[src/rtl/half_duplex_pad_ctrl.sv]
// Half-duplex pad controller: drives a word out MSB first, turns the bus around, samples a reply.
// Optional even-parity bit in both directions when PAD_CTRL_PARITY_EN is defined.
module half_duplex_pad_ctrl #(
    parameter int W        = 8,
    parameter int BIT_CYC  = 4,
    parameter int TURN_CYC = 2
) (
    input  logic         clk,
    input  logic         rst,
    input  logic [W-1:0] tx_data,
    input  logic         tx_valid,
    output logic         tx_ready,
    output logic [W-1:0] rx_data,
    output logic         rx_valid,
    output logic         busy,
    output logic         parity_err,
    output logic         pad_a,
    output logic         pad_oe,
    output logic         pad_ie,
    input  logic         pad_y
);

`ifdef PAD_CTRL_PARITY_EN
    localparam int NB = W + 1;
`else
    localparam int NB = W;
`endif

    localparam int BCW = $clog2(BIT_CYC);
    localparam int NBW = $clog2(NB);
    localparam int TCW = (TURN_CYC > 1) ? $clog2(TURN_CYC) : 1;

    localparam logic [BCW-1:0] BIT_LAST  = BCW'(BIT_CYC - 1);
    localparam logic [BCW-1:0] BIT_MID   = BCW'(BIT_CYC / 2);
    localparam logic [NBW-1:0] IDX_LAST  = NBW'(NB - 1);
    localparam logic [TCW-1:0] TURN_LAST = TCW'(TURN_CYC - 1);

    typedef enum logic [2:0] {
        IDLE,
        DRIVE,
        TURN_A,
        SAMPLE,
        TURN_B
    } state_t;

    state_t         state;
    logic [BCW-1:0] bit_cnt;
    logic [NBW-1:0] bit_idx;
    logic [TCW-1:0] turn_cnt;
    logic [NB-1:0]  tx_shift;
    logic [NB-1:0]  rx_shift;
    logic [NB-1:0]  tx_word;

`ifdef PAD_CTRL_PARITY_EN
    assign tx_word = {tx_data, ^tx_data};
`else
    assign tx_word = tx_data;
    assign parity_err = 1'b0;
`endif

    // The shifter MSB is the pad data flop; it empties to zero after NB shifts, so pad_a idles low.
    assign pad_a = tx_shift[NB-1];

    // NOTE: every register here uses non-blocking assignment so all of them update from pre-edge values.
    always_ff @(posedge clk) begin
        if (rst) begin
            state    <= IDLE;
            pad_oe   <= 1'b0;
            pad_ie   <= 1'b0;
            rx_data  <= '0;
            rx_valid <= 1'b0;
            busy     <= 1'b0;
            tx_ready <= 1'b1;
            bit_cnt  <= '0;
            bit_idx  <= '0;
            turn_cnt <= '0;
            tx_shift <= '0;
            rx_shift <= '0;
`ifdef PAD_CTRL_PARITY_EN
            parity_err <= 1'b0;
`endif
        end else begin
            rx_valid <= 1'b0;
            case (state)
                IDLE: begin
                    if (tx_valid) begin
                        state    <= DRIVE;
                        tx_shift <= tx_word;
                        pad_oe   <= 1'b1;
                        busy     <= 1'b1;
                        tx_ready <= 1'b0;
                        bit_cnt  <= '0;
                        bit_idx  <= '0;
                    end
                end
                DRIVE: begin
                    if (bit_cnt == BIT_LAST) begin
                        bit_cnt  <= '0;
                        tx_shift <= {tx_shift[NB-2:0], 1'b0};
                        if (bit_idx == IDX_LAST) begin
                            state    <= TURN_A;
                            pad_oe   <= 1'b0;
                            turn_cnt <= '0;
                        end else begin
                            bit_idx <= bit_idx + 1'b1;
                        end
                    end else begin
                        bit_cnt <= bit_cnt + 1'b1;
                    end
                end
                TURN_A: begin
                    if (turn_cnt == TURN_LAST) begin
                        state   <= SAMPLE;
                        pad_ie  <= 1'b1;
                        bit_cnt <= '0;
                        bit_idx <= '0;
                    end else begin
                        turn_cnt <= turn_cnt + 1'b1;
                    end
                end
                SAMPLE: begin
                    // Mid-bit sampling; may coincide with the bit's last cycle when BIT_CYC is 2.
                    if (bit_cnt == BIT_MID) begin
                        rx_shift <= {rx_shift[NB-2:0], pad_y};
                    end
                    if (bit_cnt == BIT_LAST) begin
                        bit_cnt <= '0;
                        if (bit_idx == IDX_LAST) begin
                            state    <= TURN_B;
                            pad_ie   <= 1'b0;
                            turn_cnt <= '0;
                        end else begin
                            bit_idx <= bit_idx + 1'b1;
                        end
                    end else begin
                        bit_cnt <= bit_cnt + 1'b1;
                    end
                end
                TURN_B: begin
                    if (turn_cnt == TURN_LAST) begin
                        state    <= IDLE;
                        rx_data  <= rx_shift[NB-1 -: W];
                        rx_valid <= 1'b1;
                        busy     <= 1'b0;
                        tx_ready <= 1'b1;
`ifdef PAD_CTRL_PARITY_EN
                        // Even parity over data plus parity bit: any odd count flags an error.
                        parity_err <= ^rx_shift;
`endif
                    end else begin
                        turn_cnt <= turn_cnt + 1'b1;
                    end
                end
                default: state <= IDLE;
            endcase
        end
    end

endmodule
[config.mk]
export PLATFORM = ihp-sg13g2
export DESIGN_NAME = half_duplex_pad_ctrl
export DESIGN_NICKNAME = d
export VERILOG_FILES = /design/src/rtl/half_duplex_pad_ctrl.sv
export SDC_FILE = /design/constraint.sdc
export NUM_CORES = 1
export LEC_CHECK = 0
export BUFFER_PORTS_ARGS = -buffer_cell sg13g2_buf_1
export CORE_ASPECT_RATIO = 0.8
export CORE_MARGIN = 24
export CORE_UTILIZATION = 55
export CTS_CLUSTER_DIAMETER = 50
export DETAILED_ROUTE_END_ITERATION = 6
export PLACE_DENSITY = 0.76
export SETUP_SLACK_MARGIN = 0.5
export SYNTH_ARGS = -nofsm -noshare
export SYNTH_HDL_FRONTEND = slang
export SYNTH_SLANG_ARGS = --single-unit
[constraint.sdc]
create_clock -name clk -period 2.3 [get_ports clk]
set_input_delay 0.23 -clock clk [delete_from_list [all_inputs] [get_ports clk]]
set_output_delay 0.23 -clock clk [all_outputs]
set_load 0.01 [all_outputs]
# ---- After elaboration in Yosys (flattened, before gate mapping)
# Index checks and enable logic that the tools add are counted.
dict set report totals {
  register_bits 38
  input_bits 12
}
dict set report op_classes {
  addsub 3
  eq_ne 17
  mux 32
  bitwise 1
  n_reduce_logical 19
}
# op n
set ops {}
lappend ops {{$mux W3} 10}
lappend ops {{$mux W8} 2}
lappend ops {{$ne A2 B2 Y1 const B} 8}
lappend ops {{$pmux W8 S2} 1}
lappend ops {{$pmux W3 S5} 1}
lappend ops {{$reduce_and A3 Y1} 4}
lappend ops {{$pmux W1 S2} 5}
lappend ops {{$pmux W3 S3} 1}
lappend ops {{$mux W1} 8}
lappend ops {{$reduce_and A4 Y1} 2}
lappend ops {{$reduce_bool A2 Y1} 4}
lappend ops {{$reduce_and A7 Y1} 1}
lappend ops {{$eq A3 B2 Y1 const B} 2}
lappend ops {{$eq A3 B3 Y1 const B} 2}
lappend ops {{$mux W2} 3}
lappend ops {{$pmux W2 S3} 1}
lappend ops {{$reduce_or A2 Y1} 3}
lappend ops {{$reduce_and A5 Y1} 1}
lappend ops {{$eq A2 B2 Y1 const B} 2}
lappend ops {{$ne A2 B1 Y1 const B} 2}
lappend ops {{$reduce_and A2 Y1} 2}
lappend ops {{$add A3 B1 Y3 const B} 1}
lappend ops {{$eq A3 B1 Y1 const B} 1}
lappend ops {{$logic_not A3 Y1} 1}
lappend ops {{4 further kinds} 4}

# ---- Logic depth before layout (Yosys ltp)
# Gate-level depths: netlist (run 1).
dict set report depth {
  word_depth 4
  depth_mapped 7
  depth_no_buf 4
}

# ---- Least setup slack after synthesis (run 1)
# Ideal clock, no wire load.
dict set report synth_path {
  path_type {register to register}
  start {reg bit_cnt[1]}
  end {reg rx_shift[5]}
  arrival_ns 0.780
  required_time_ns 2.174
  setup_slack_ns 1.393
  stages_incl_launch_ff 7
  path_cell_list {dfrbpq_1 nor2b_1 and3_1 buf_8 buf_16 nand2b_1 a21oi_1}
}
dict set report synth_via {
  elab_chain_len 2
}
# item line
set synth_lines {}
lappend synth_lines {{start: declaration} 47} ;# logic [BCW-1:0] bit_cnt;
lappend synth_lines {{start signal: assignment} 108} ;# bit_cnt <= bit_cnt + 1'b1;
lappend synth_lines {{start signal: assignment} 136} ;# bit_cnt <= bit_cnt + 1'b1;
lappend synth_lines {{$eq A2 B2 Y1} 123} ;# if (bit_cnt == BIT_MID) begin
lappend synth_lines {{$reduce_and A2 Y1 (no source line)} -}
lappend synth_lines {{end signal: assignment} 124} ;# rx_shift <= {rx_shift[NB-2:0], pad_y};
lappend synth_lines {{end: declaration} 51} ;# logic [NB-1:0] rx_shift;
# No other way between the ends.
# A chain may end at the register's enable or synchronous reset.

# ---- Final worst setup path (run 1)
dict set report layout_path {
  start {reg state[2]}
  end {reg tx_shift[6]}
}
dict set report layout_via {
  elab_chain_len 3
}
# item line
set layout_lines {}
lappend layout_lines {{start: declaration} 46} ;# state_t state;
lappend layout_lines {{start signal: assignment} 67} ;# state <= IDLE;
lappend layout_lines {{start signal: assignment} 87} ;# state <= DRIVE;
lappend layout_lines {{start signal: assignment} 101} ;# state <= TURN_A;
lappend layout_lines {{$eq A3 B1 Y1 or $logic_not A3 Y1 (tied branches)} 84} ;# case (state)
lappend layout_lines {{$ne A2 B2 Y1 (no source line) or $reduce_bool A2 Y1 (tied branches)} -}
lappend layout_lines {{$reduce_and A3 Y1 (no source line)} -}
lappend layout_lines {{end signal: assignment} 88} ;# tx_shift <= tx_word;
lappend layout_lines {{end signal: assignment} 99} ;# tx_shift <= {tx_shift[NB-2:0], 1'b0};
lappend layout_lines {{end: declaration} 50} ;# logic [NB-1:0] tx_shift;
# Several ways; a longest one is shown, not always the timed one.

==> flow_summary.ini, run 1 <==
[grt]
first_global_vias = 1469
grt.total_usage = 0.0476
global_route_wire_length_before_repair_um = 8700
grt_max_degree = 9
grt_overflow = 0
number_of_antenna_violations_at_the_first_check_in_global_routing = 0

[clocking]
tritoncts.num_buffers = 9
clk_transition_reported_paths_ps = 40
holdBufCountCts = 0
clock-root-buffer = buf_4
number_of_levels_in_the_clock_h_tree = 3
cts_repair_resize_count = 0
clk_path_buf_depth = 2
clkLatencyLatePin_ps = 220
clkSinkCount = 38
postCtsSetupBuffers = 0
cts_tree = done

[placed_design]
place_area_mm2 = 0.00383
detailedPlace.worstSlack_ps = 1040
place.gp.congestion = 0.464
place_hpwl_um = 4280
portbufs = 25

[sta]
drv_fanout = 0
worst_pin_slew_ps = 394
setup_violations = 0
fin_worst_skew_ps = 4.98
timing.final.hold_violations = 0
final_min_period_over_clock_period = 0.561
final.min_clock_period_ps = 1290
slew_headroom = 0.843
achievable_clock_frequency_mhz = 774
timing.setup.tns_ps = 0
slew_viol_final = 0
setup_slack_after_layout_ps = 1010
rsz_0062_raised_after_global_routing = no

[power_and_ir_drop]
vdd_drop_max_mv = 2.91
cellLeakagePower_uw = 0.142
switching_power_uw = 193
combinationalPowerShare = 0.053
seqPwrFrac = 0.722
sw_frac_of_total = 0.152
internal_power_uw = 1080
share_clk_of_total_power = 0.226
overall_power_consumption_uw = 1270
power.density_cell_area_mw_per_mm2 = 321

[cells_and_area]
final_standard_cell_utilization_of_the_core = 0.657
final_design_area_no_fill_mm2 = 0.00397
nFillCells = 312
final_layout_size_suffix_gt1_frac = 0.0528
insertedDiodeCount = 0
area_growth_pct = 13.3
seqCellArea_mm2 = 0.00186
multiInputGateArea_mm2 = 0.00132
finalNetCount = 296

[synth]
most_frequently_used_flop_master_after_synthesis = dfrbpq_1
post_synth_xor_area_fraction = 0.00829
postSynthAreaPerCell_um2 = 16.6
ys_types = 31
synthCells = 211
post-synth-top-area-cell = dfrbpq_1
synth-seq-cells = 38
area_share_of_the_largest_cell_type_after_synthesis = 0.531
synth-warning-count = 1
synth.cells.most_frequent = a21oi_1 (38), dfrbpq_1 (38), nand2_1 (28)
post_synth_main_area_contributors = dfrbpq_1 (53%), a21oi_1 (9.8%), nand2_1 (5.8%)
ys_seq_area_frac = 0.531
mappedNetlistArea_mm2 = 0.00350
synth_simple_gate_area_frac = 0.196
compound_gate_portion_of_the_synthesized_area = 0.158
synth_comb_area_leader = simple AND/OR/NAND/NOR gates
synth.mux.area_fraction = 0.0155

[drt]
number_of_search_and_repair_iterations_in_the_first_detailed_routing_pass = 4
vias = 1461
drtIter0Drc = 121
detailroute.wirelength.metal4_um = 49
viasPerCell = 5.14
wl_metal2_um = 2970
dr.max_layer_used = Metal4
drc_violations = 0
detail_route.wl_per_cell_um = 19.1
dr_wl_metal3_um = 2420
postRouteWirelength_um = 5430
antenna_violating_nets_post_route = 0

[setup_path]
crit_family = compound AO/OA/AOI/OAI gates
critPathRequiredTime_ps = 2400
critPathSlowestCell = o21ai_1
critPathMaxStageDelay_ps = 240
critical_path_buf_inv_count = 2
crit_fanout = 8
critical_path.cell_chain = buf_1 > nor2_1 > o21ai_1 > buf_1 > o21ai_1 > a21oi_1
critical_path.startpoint_type = flop
critPathCaptureType = flop
cp.arrival_ps = 1390
type_of_the_worst_setup_path = reg2reg

[floorplan]
num_io_pins = 27
die_w_um = 137
die_area_mm2 = 0.0164
initial_utilization = 0.580
die_h_um = 119
tap_count = 0
number_of_rows_created_at_floorplan = 18
design.core.area_mm2 = 0.00604

[status]
run_status = finished clean

[job]
drv_cap = 0

[hold_path]
hold_class = in2reg
[layout make-up]
| class | count | area share |
|---|---|---|
| sequential | 38 | 0.469 |
| multi-input combinational | 144 | 0.333 |
| tie | 39 | 0.0713 |
| timing repair buffer | 39 | 0.0713 |
| clock buffer | 9 | 0.0329 |
| inverter | 13 | 0.0197 |
| clock inverter | 2 | 0.00274 |
[worst min-delay path, delay by kind of cell]
family | cells | cell delay, ps
buf+inv | 1 | 60
compound gates | 1 | 40
simple gates | 1 | 30
[through the flow]
step                hold WS [ps]  instances
floorplan                    269        248
global placement             281        273
detailed placement           280        273
CTS                          160        284
global route                 143        284
finish                       169        284
[cell families (layout without fill, tap and decap cells)]
| group | Yosys count | in the layout |
|---|---|---|
| xor+xnor | 2 | 2 |
| other cells | 2 | 39 |
| mux | 3 | 3 |
| simple gates | 80 | 80 |
| compound gates | 59 | 59 |
| buf+inv | 27 | 63 |
| flops | 38 | 38 |
[sequential cells by signal, indices dropped and copies added, names as in the netlist]
name      flops
tx_ready      1
tx_shift      8
rx_valid      1
bit_idx       3
bit_cnt       2
turn_cnt      1
busy          1
rx_data       8
rx_shift      8
pad_oe        1
state         3
pad_ie        1
[per-layer routing]
| layer | up-vias | global-route usage |
|---|---|---|
| Metal5 | - | 0 |
| Metal1 | 847 | - |
| Metal3 | 9 | 0.0785 |
| Metal2 | 605 | 0.117 |
| Metal4 | 0 | 0 |
[worst paths after layout]
check	cells past startpoint	from	slack (ps)	to
worst max-delay path	6	state[2]$_SDFFE_PP0P_	1010	tx_shift[6]$_SDFFE_PP0P_
worst min-delay path	3	pad_y	170	rx_shift[0]$_SDFFE_PP0P_
worst max register to register	6	state[2]$_SDFFE_PP0P_	1010	tx_shift[6]$_SDFFE_PP0P_
worst min register to register	2	tx_shift[7]$_SDFFE_PP0P_	290	tx_shift[7]$_SDFFE_PP0P_
[placed cells by master, fill, tap and decap left out, types with 4 or more instances in the layout]
cell type	Yosys	routed
tiehi	1	38
inv_1	11	13
nor2_1	14	14
nand3_1	8	8
dfrbpq_1	38	38
a22oi_1	5	5
buf_1	6	39
nand2b_1	14	14
buf_4	3	9
nor2b_1	4	4
nand2_1	28	28
o21ai_1	14	14
a21oi_1	38	38
[power groups by stage]
| stage | Sequential, uW | Combinational, uW | Clock, uW |
|---|---|---|---|
| after floorplan | 929 | 53.0 | 0 |
| after global placement | 930 | 65.8 | 0 |
| after detailed placement | 930 | 66.0 | 0 |
| after CTS | 919 | 66.3 | 298 |
| after global routing | 920 | 77.1 | 321 |
| final | 920 | 67.1 | 288 |
Note: power is estimated with default switching activity, not from simulation.
==> inputs of run 2 (changes only) <==
==> constraint.sdc (replaced) <==
create_clock -name clk -period 1.3 [get_ports clk]
set_input_delay 0.13 -clock clk [delete_from_list [all_inputs] [get_ports clk]]
set_output_delay 0.13 -clock clk [all_outputs]
set_load 0.01 [all_outputs]
==> flow_summary.ini, run 2 (same netlist as run 1, synthesis figures left out) <==
[status]
run_status = finished clean

[setup_path]
cp.arrival_ps = 1080
critPathRequiredTime_ps = 1420
critPathCaptureType = flop
type_of_the_worst_setup_path = reg2reg
critical_path.startpoint_type = flop
crit_fanout = 3

[clocking]
clock-root-buffer = buf_4
clkLatencyLatePin_ps = 230
holdBufCountCts = 0
clk_transition_reported_paths_ps = 50
tritoncts.num_buffers = 9
cts_tree = done
clk_path_buf_depth = 2
clkSinkCount = 38
number_of_levels_in_the_clock_h_tree = 3

[sta]
setup_violations = 0
rsz_0062_raised_after_global_routing = yes
final.min_clock_period_ps = 963
slew_viol_final = 0
slew_headroom = 0.917
timing.final.hold_violations = 0
fin_worst_skew_ps = 11.4
drv_fanout = 0
final_min_period_over_clock_period = 0.741
worst_pin_slew_ps = 208
timing.setup.tns_ps = 0
achievable_clock_frequency_mhz = 1040

[job]
drv_cap = 0

[cells_and_area]
largest_registers = rx_data x8, rx_shift x8, tx_shift x8
final_design_area_no_fill_mm2 = 0.00464
finalNetCount = 338
seqCellArea_mm2 = 0.00188
final_layout_size_suffix_gt1_frac = 0.233
final_standard_cell_utilization_of_the_core = 0.767
area_growth_pct = 32.3
layout_commonest_cell = buf_1
insertedDiodeCount = 0
fin_cells = 331
final_cell_mix = buf_1 (65), tiehi (38), dfrbpq_1 (30), a21oi_1 (27), nand2_1 (18)
multiInputGateArea_mm2 = 0.00147
nFillCells = 263

[grt]
grt_overflow = 0
grt_max_degree = 9
global_route_wire_length_before_repair_um = 10200
number_of_antenna_violations_at_the_first_check_in_global_routing = 0
grt.total_usage = 0.0556
first_global_vias = 1639

[power_and_ir_drop]
overall_power_consumption_uw = 2370
power.density_cell_area_mw_per_mm2 = 512
vdd_drop_max_mv = 3.56
cellLeakagePower_uw = 0.115

[drt]
viasPerCell = 5.50
detail_route.wl_per_cell_um = 20.9
antenna_violating_nets_post_route = 0
drc_violations = 0
postRouteWirelength_um = 6920
drtIter0Drc = 182
number_of_search_and_repair_iterations_in_the_first_detailed_routing_pass = 4
vias = 1822

[placed_design]
number_of_cells_in_the_design_after_placement = 278
place_area_mm2 = 0.00392
portbufs = 25
place_hpwl_um = 4490
place.gp.congestion = 0.459

[hold_path]
hold_class = in2reg

[floorplan]
design.core.area_mm2 = 0.00604
tap_count = 0
die_h_um = 119
die_area_mm2 = 0.0164
num_io_pins = 27
initial_utilization = 0.580
number_of_rows_created_at_floorplan = 18
die_w_um = 137
-- run 2: final timing paths --
path                            from                  endpoint  slack, ps  depth (start not counted)
max          bit_cnt[0]$_SDFFE_PP0P_       pad_ie$_SDFFE_PP0P_        340                          5
min reg2reg  rx_data[5]$_SDFFE_PP0P_   rx_data[5]$_SDFFE_PP0P_        300                          2
min                       tx_data[0]  tx_shift[0]$_SDFFE_PP0P_         80                          3
max reg2reg  bit_cnt[0]$_SDFFE_PP0P_       pad_ie$_SDFFE_PP0P_        340                          5
-- run 2: critical path, cell delays in order (launching register included) --
cell	delay (ps)
dfrbpq_2	220
and3_2	160
nor2b_2	140
nand3_1	150
buf_1	110
and3_1	70
-- run 2: timing repair --
item,in CTS,in global routing
setup buffers,25,12
pin swaps,20,17
gates resized for setup,40,16
setup endpoints to repair,36,38
-- run 2: cell type report --
cell class,instances,area share
Clock buffer,14,0.0360
Clock inverter,2,0.00235
Inverter,13,0.0168
Multi-Input combinational cell,144,0.317
Sequential cell,38,0.405
Tie cell,39,0.0611
Timing Repair Buffer,81,0.162
-- run 2: metal layers --
| layer | track usage | up-vias | wire, um | part of all wire |
|---|---|---|---|---|
| Metal1 | - | 934 | - | - |
| Metal2 | 0.157 | 792 | 3890 | 0.56 |
| Metal3 | 0.0762 | 93 | 2660 | 0.38 |
| Metal4 | 0 | 3 | 353 | 0.051 |
| Metal5 | 0 | - | 5 | 0.00072 |
-- run 2: power by group --
part           internal, uW  switching [uW]  total, uW
clock network           301             277        578
logic                  68.1            99.1        167
registers              1620            12.6       1630
-- run 2: stage by stage --
stage	setup WS, ps	hold slack, ps
6_report	337	81.1
3_3_place_gp	258	285
5_1_grt	293	70.6
3_5_place_dp	230	290
2_1_floorplan	438	229
4_1_cts	424	65.0
==> inputs of run 3 (changes only) <==
--- a/config.mk
+++ b/config.mk
@@ -5,13 +5,14 @@
 export SDC_FILE = /design/constraint.sdc
 export NUM_CORES = 1
 export LEC_CHECK = 0
+export ABC_AREA = 1
 export BUFFER_PORTS_ARGS = -buffer_cell sg13g2_buf_1
 export CORE_ASPECT_RATIO = 0.8
 export CORE_MARGIN = 24
 export CORE_UTILIZATION = 55
 export CTS_CLUSTER_DIAMETER = 50
 export DETAILED_ROUTE_END_ITERATION = 6
-export PLACE_DENSITY = 0.76
+export PLACE_DENSITY = 0.77
 export SETUP_SLACK_MARGIN = 0.5
 export SYNTH_ARGS = -nofsm -noshare
 export SYNTH_HDL_FRONTEND = slang
==> constraint.sdc (replaced) <==
create_clock -name clk -period 0.9 [get_ports clk]
set_input_delay 0.09 -clock clk [delete_from_list [all_inputs] [get_ports clk]]
set_output_delay 0.09 -clock clk [all_outputs]
set_load 0.01 [all_outputs]
==> flow_summary.ini, run 3 <==
[synth]
synth-warning-count = 1
synth.cells.most_frequent = a21oi_1 (45), dfrbpq_1 (38), nand2_1 (28)
most_frequently_used_flop_master_after_synthesis = dfrbpq_1
synthCells = 221
synth-seq-cells = 38
post_synth_main_area_contributors = dfrbpq_1 (54%), a21oi_1 (12%), nand2_1 (5.9%)
mappedNetlistArea_mm2 = 0.00343
post-synth-top-area-cell = dfrbpq_1
post-synth-top-count-cell = a21oi_1
postSynthAreaPerCell_um2 = 15.5
ys_seq_area_frac = 0.543
area_share_of_the_largest_cell_type_after_synthesis = 0.543
ys_types = 23

[sta]
final_min_period_over_clock_period = 1.10
timing.final.hold_violations = 0
setup_slack_after_layout_ps = -90.3
drv_fanout = 0
finalHoldWorstSlack_ps = 53.9
worst_pin_slew_ps = 187
setup_violations = 37
slew_viol_final = 0
fin_worst_skew_ps = 6.60
final.min_clock_period_ps = 990
slew_headroom = 0.925
achievable_clock_frequency_mhz = 1010
rsz_0062_raised_after_global_routing = yes

[power_and_ir_drop]
sw_frac_of_total = 0.288
overall_power_consumption_uw = 5850
share_clk_of_total_power = 0.142
combinationalPowerShare = 0.365
vdd_drop_max_mv = 18.6
cellLeakagePower_uw = 0.102
switching_power_uw = 1680
internal_power_uw = 4170
power.density_cell_area_mw_per_mm2 = 1190
seqPwrFrac = 0.493

[cells_and_area]
final_standard_cell_utilization_of_the_core = 0.822
insertedDiodeCount = 0
seqCellArea_mm2 = 0.00188
final_cell_mix = buf_1 (71), tiehi (38), dfrbpq_1 (29), a21oi_1 (27), buf_2 (23)
area_growth_pct = 43.4
layout_commonest_cell = buf_1
multiInputGateArea_mm2 = 0.00146
largest_registers = rx_data x8, rx_shift x8, tx_shift x8
fin_cells = 366
final_layout_size_suffix_gt1_frac = 0.311
finalNetCount = 373
nFillCells = 235

[drt]
antenna_violating_nets_post_route = 0
detail_route.wl_per_cell_um = 18.8
postRouteWirelength_um = 6870
drtIter0Drc = 73
vias = 1803
drc_violations = 0
viasPerCell = 4.93
number_of_search_and_repair_iterations_in_the_first_detailed_routing_pass = 4

[placed_design]
portbufs = 25
place_hpwl_um = 4710
number_of_cells_in_the_design_after_placement = 311
detailedPlace.worstSlack_ps = -33.9
place.gp.congestion = 0.467

[floorplan]
initial_utilization = 0.573
die_area_mm2 = 0.0162
num_io_pins = 27
design.core.area_mm2 = 0.00598
number_of_rows_created_at_floorplan = 18
die_w_um = 136
die_h_um = 119
tap_count = 0

[setup_path]
critPathCaptureType = flop
critPathSlowestCell = dfrbpq_2
type_of_the_worst_setup_path = reg2reg
critical_path.startpoint_type = flop
critPathMaxStageDelay_ps = 190
critical_path.cell_chain = nand2_2 > nor2b_2 > buf_1 > inv_2 > buf_8 > nor2_2 > o21ai_1 > a21oi_1 > nor2_1
crit_fanout = 4
cp.arrival_ps = 1100
critPathRequiredTime_ps = 1010

[job]
drv_cap = 0

[hold_path]
hold_class = in2reg

[clocking]
tritoncts.num_buffers = 9
number_of_levels_in_the_clock_h_tree = 3
clock-root-buffer = buf_4
clkLatencyLatePin_ps = 230
cts_tree = done
clk_transition_reported_paths_ps = 40
clk_path_buf_depth = 2
clkSinkCount = 38

[grt]
grt.total_usage = 0.0580
global_route_wire_length_before_repair_um = 10500
grt_overflow = 0
number_of_antenna_violations_at_the_first_check_in_global_routing = 0
first_global_vias = 1818
grt_max_degree = 9

[status]
violations = setup timing
run_status = finished, violations left
[run 3: cell count changes in the layout (fill, tap and decap cells not counted), moves of 5 or more]
cell	before	now
buf_2	10	23
a22oi_1	5	0
inv_2	1	7
nand2b_1	12	1
nor2_2	4	18
a21oi_2	11	20
buf_1	65	71
[run 3: power groups by stage]
| stage | Combinational (uW) | Clock, uW | Sequential [uW] |
|---|---|---|---|
| final | 2140 | 832 | 2880 |
| after detailed placement | 1550 | 0 | 2890 |
| after floorplan | 1100 | 0 | 2890 |
| after global routing | 2360 | 916 | 2900 |
| after CTS | 1850 | 848 | 2860 |
| after global placement | 1520 | 0 | 2870 |
[run 3: path summary, 6_finish.rpt]
path                            from                        to  slack (ps)  cells after the start
max          bit_idx[0]$_SDFFE_PP0P_     turn_cnt$_SDFFE_PP0P_         -90                      9
min                       tx_data[0]  tx_shift[0]$_SDFFE_PP0P_          50                      3
max reg2reg  bit_idx[0]$_SDFFE_PP0P_     turn_cnt$_SDFFE_PP0P_         -90                      9
min reg2reg  bit_idx[2]$_SDFFE_PP0P_   bit_idx[2]$_SDFFE_PP0P_         290                      2
[run 3: critical path: cells and delay by family, from the launching register on]
| family | cells | cell delay, ps |
|---|---|---|
| AND/OR/NAND/NOR | 4 | 270 |
| buffers and inverters | 3 | 200 |
| flip-flops | 1 | 190 |
| AO/OA/AOI/OAI | 2 | 200 |
[run 3: cell families (layout without fill, tap and decap cells)]
logic type             count (synthesis)  count (layout)  synth area share
other                                  2              39           0.00424
and+or+nand+nor                       84              84             0.201
buffers and inverters                 33             141            0.0784
AOI/OAI and AO/OA                     64              64             0.173
DFF                                   38              38             0.543
[run 3: layout make-up]
cell class,instances,area share
flip-flops and latches,38,0.382
multi-input cells,148,0.298
repair buffers,102,0.197
tie cells,39,0.0576
clock buffers,14,0.0340
inverters,23,0.0292
clock inverters,2,0.00222
[run 3: timing repair]
item,CTS,global route
endpoints found under the hold margin,0,0
setup buffers,26,13
resized for setup,38,25
endpoints found under the setup margin,52,52
pin swaps,7,19
hold buffers,0,0
[run 3: per-layer routing]
metal	routed length (um)	track usage	share of wire
Metal3	2730	0.0873	0.40
Metal5	0	0	0
Metal4	204	0	0.030
Metal2	3940	0.151	0.57
[run 3: metrics by stage]
stage	instance area (um^2)	setup TNS, ps
2_1_floorplan	3800	0
3_3_place_gp	4180	-53.0
3_5_place_dp	4180	-247
4_1_cts	4700	-348
5_1_grt	4910	-4040
6_report	4910	-1470
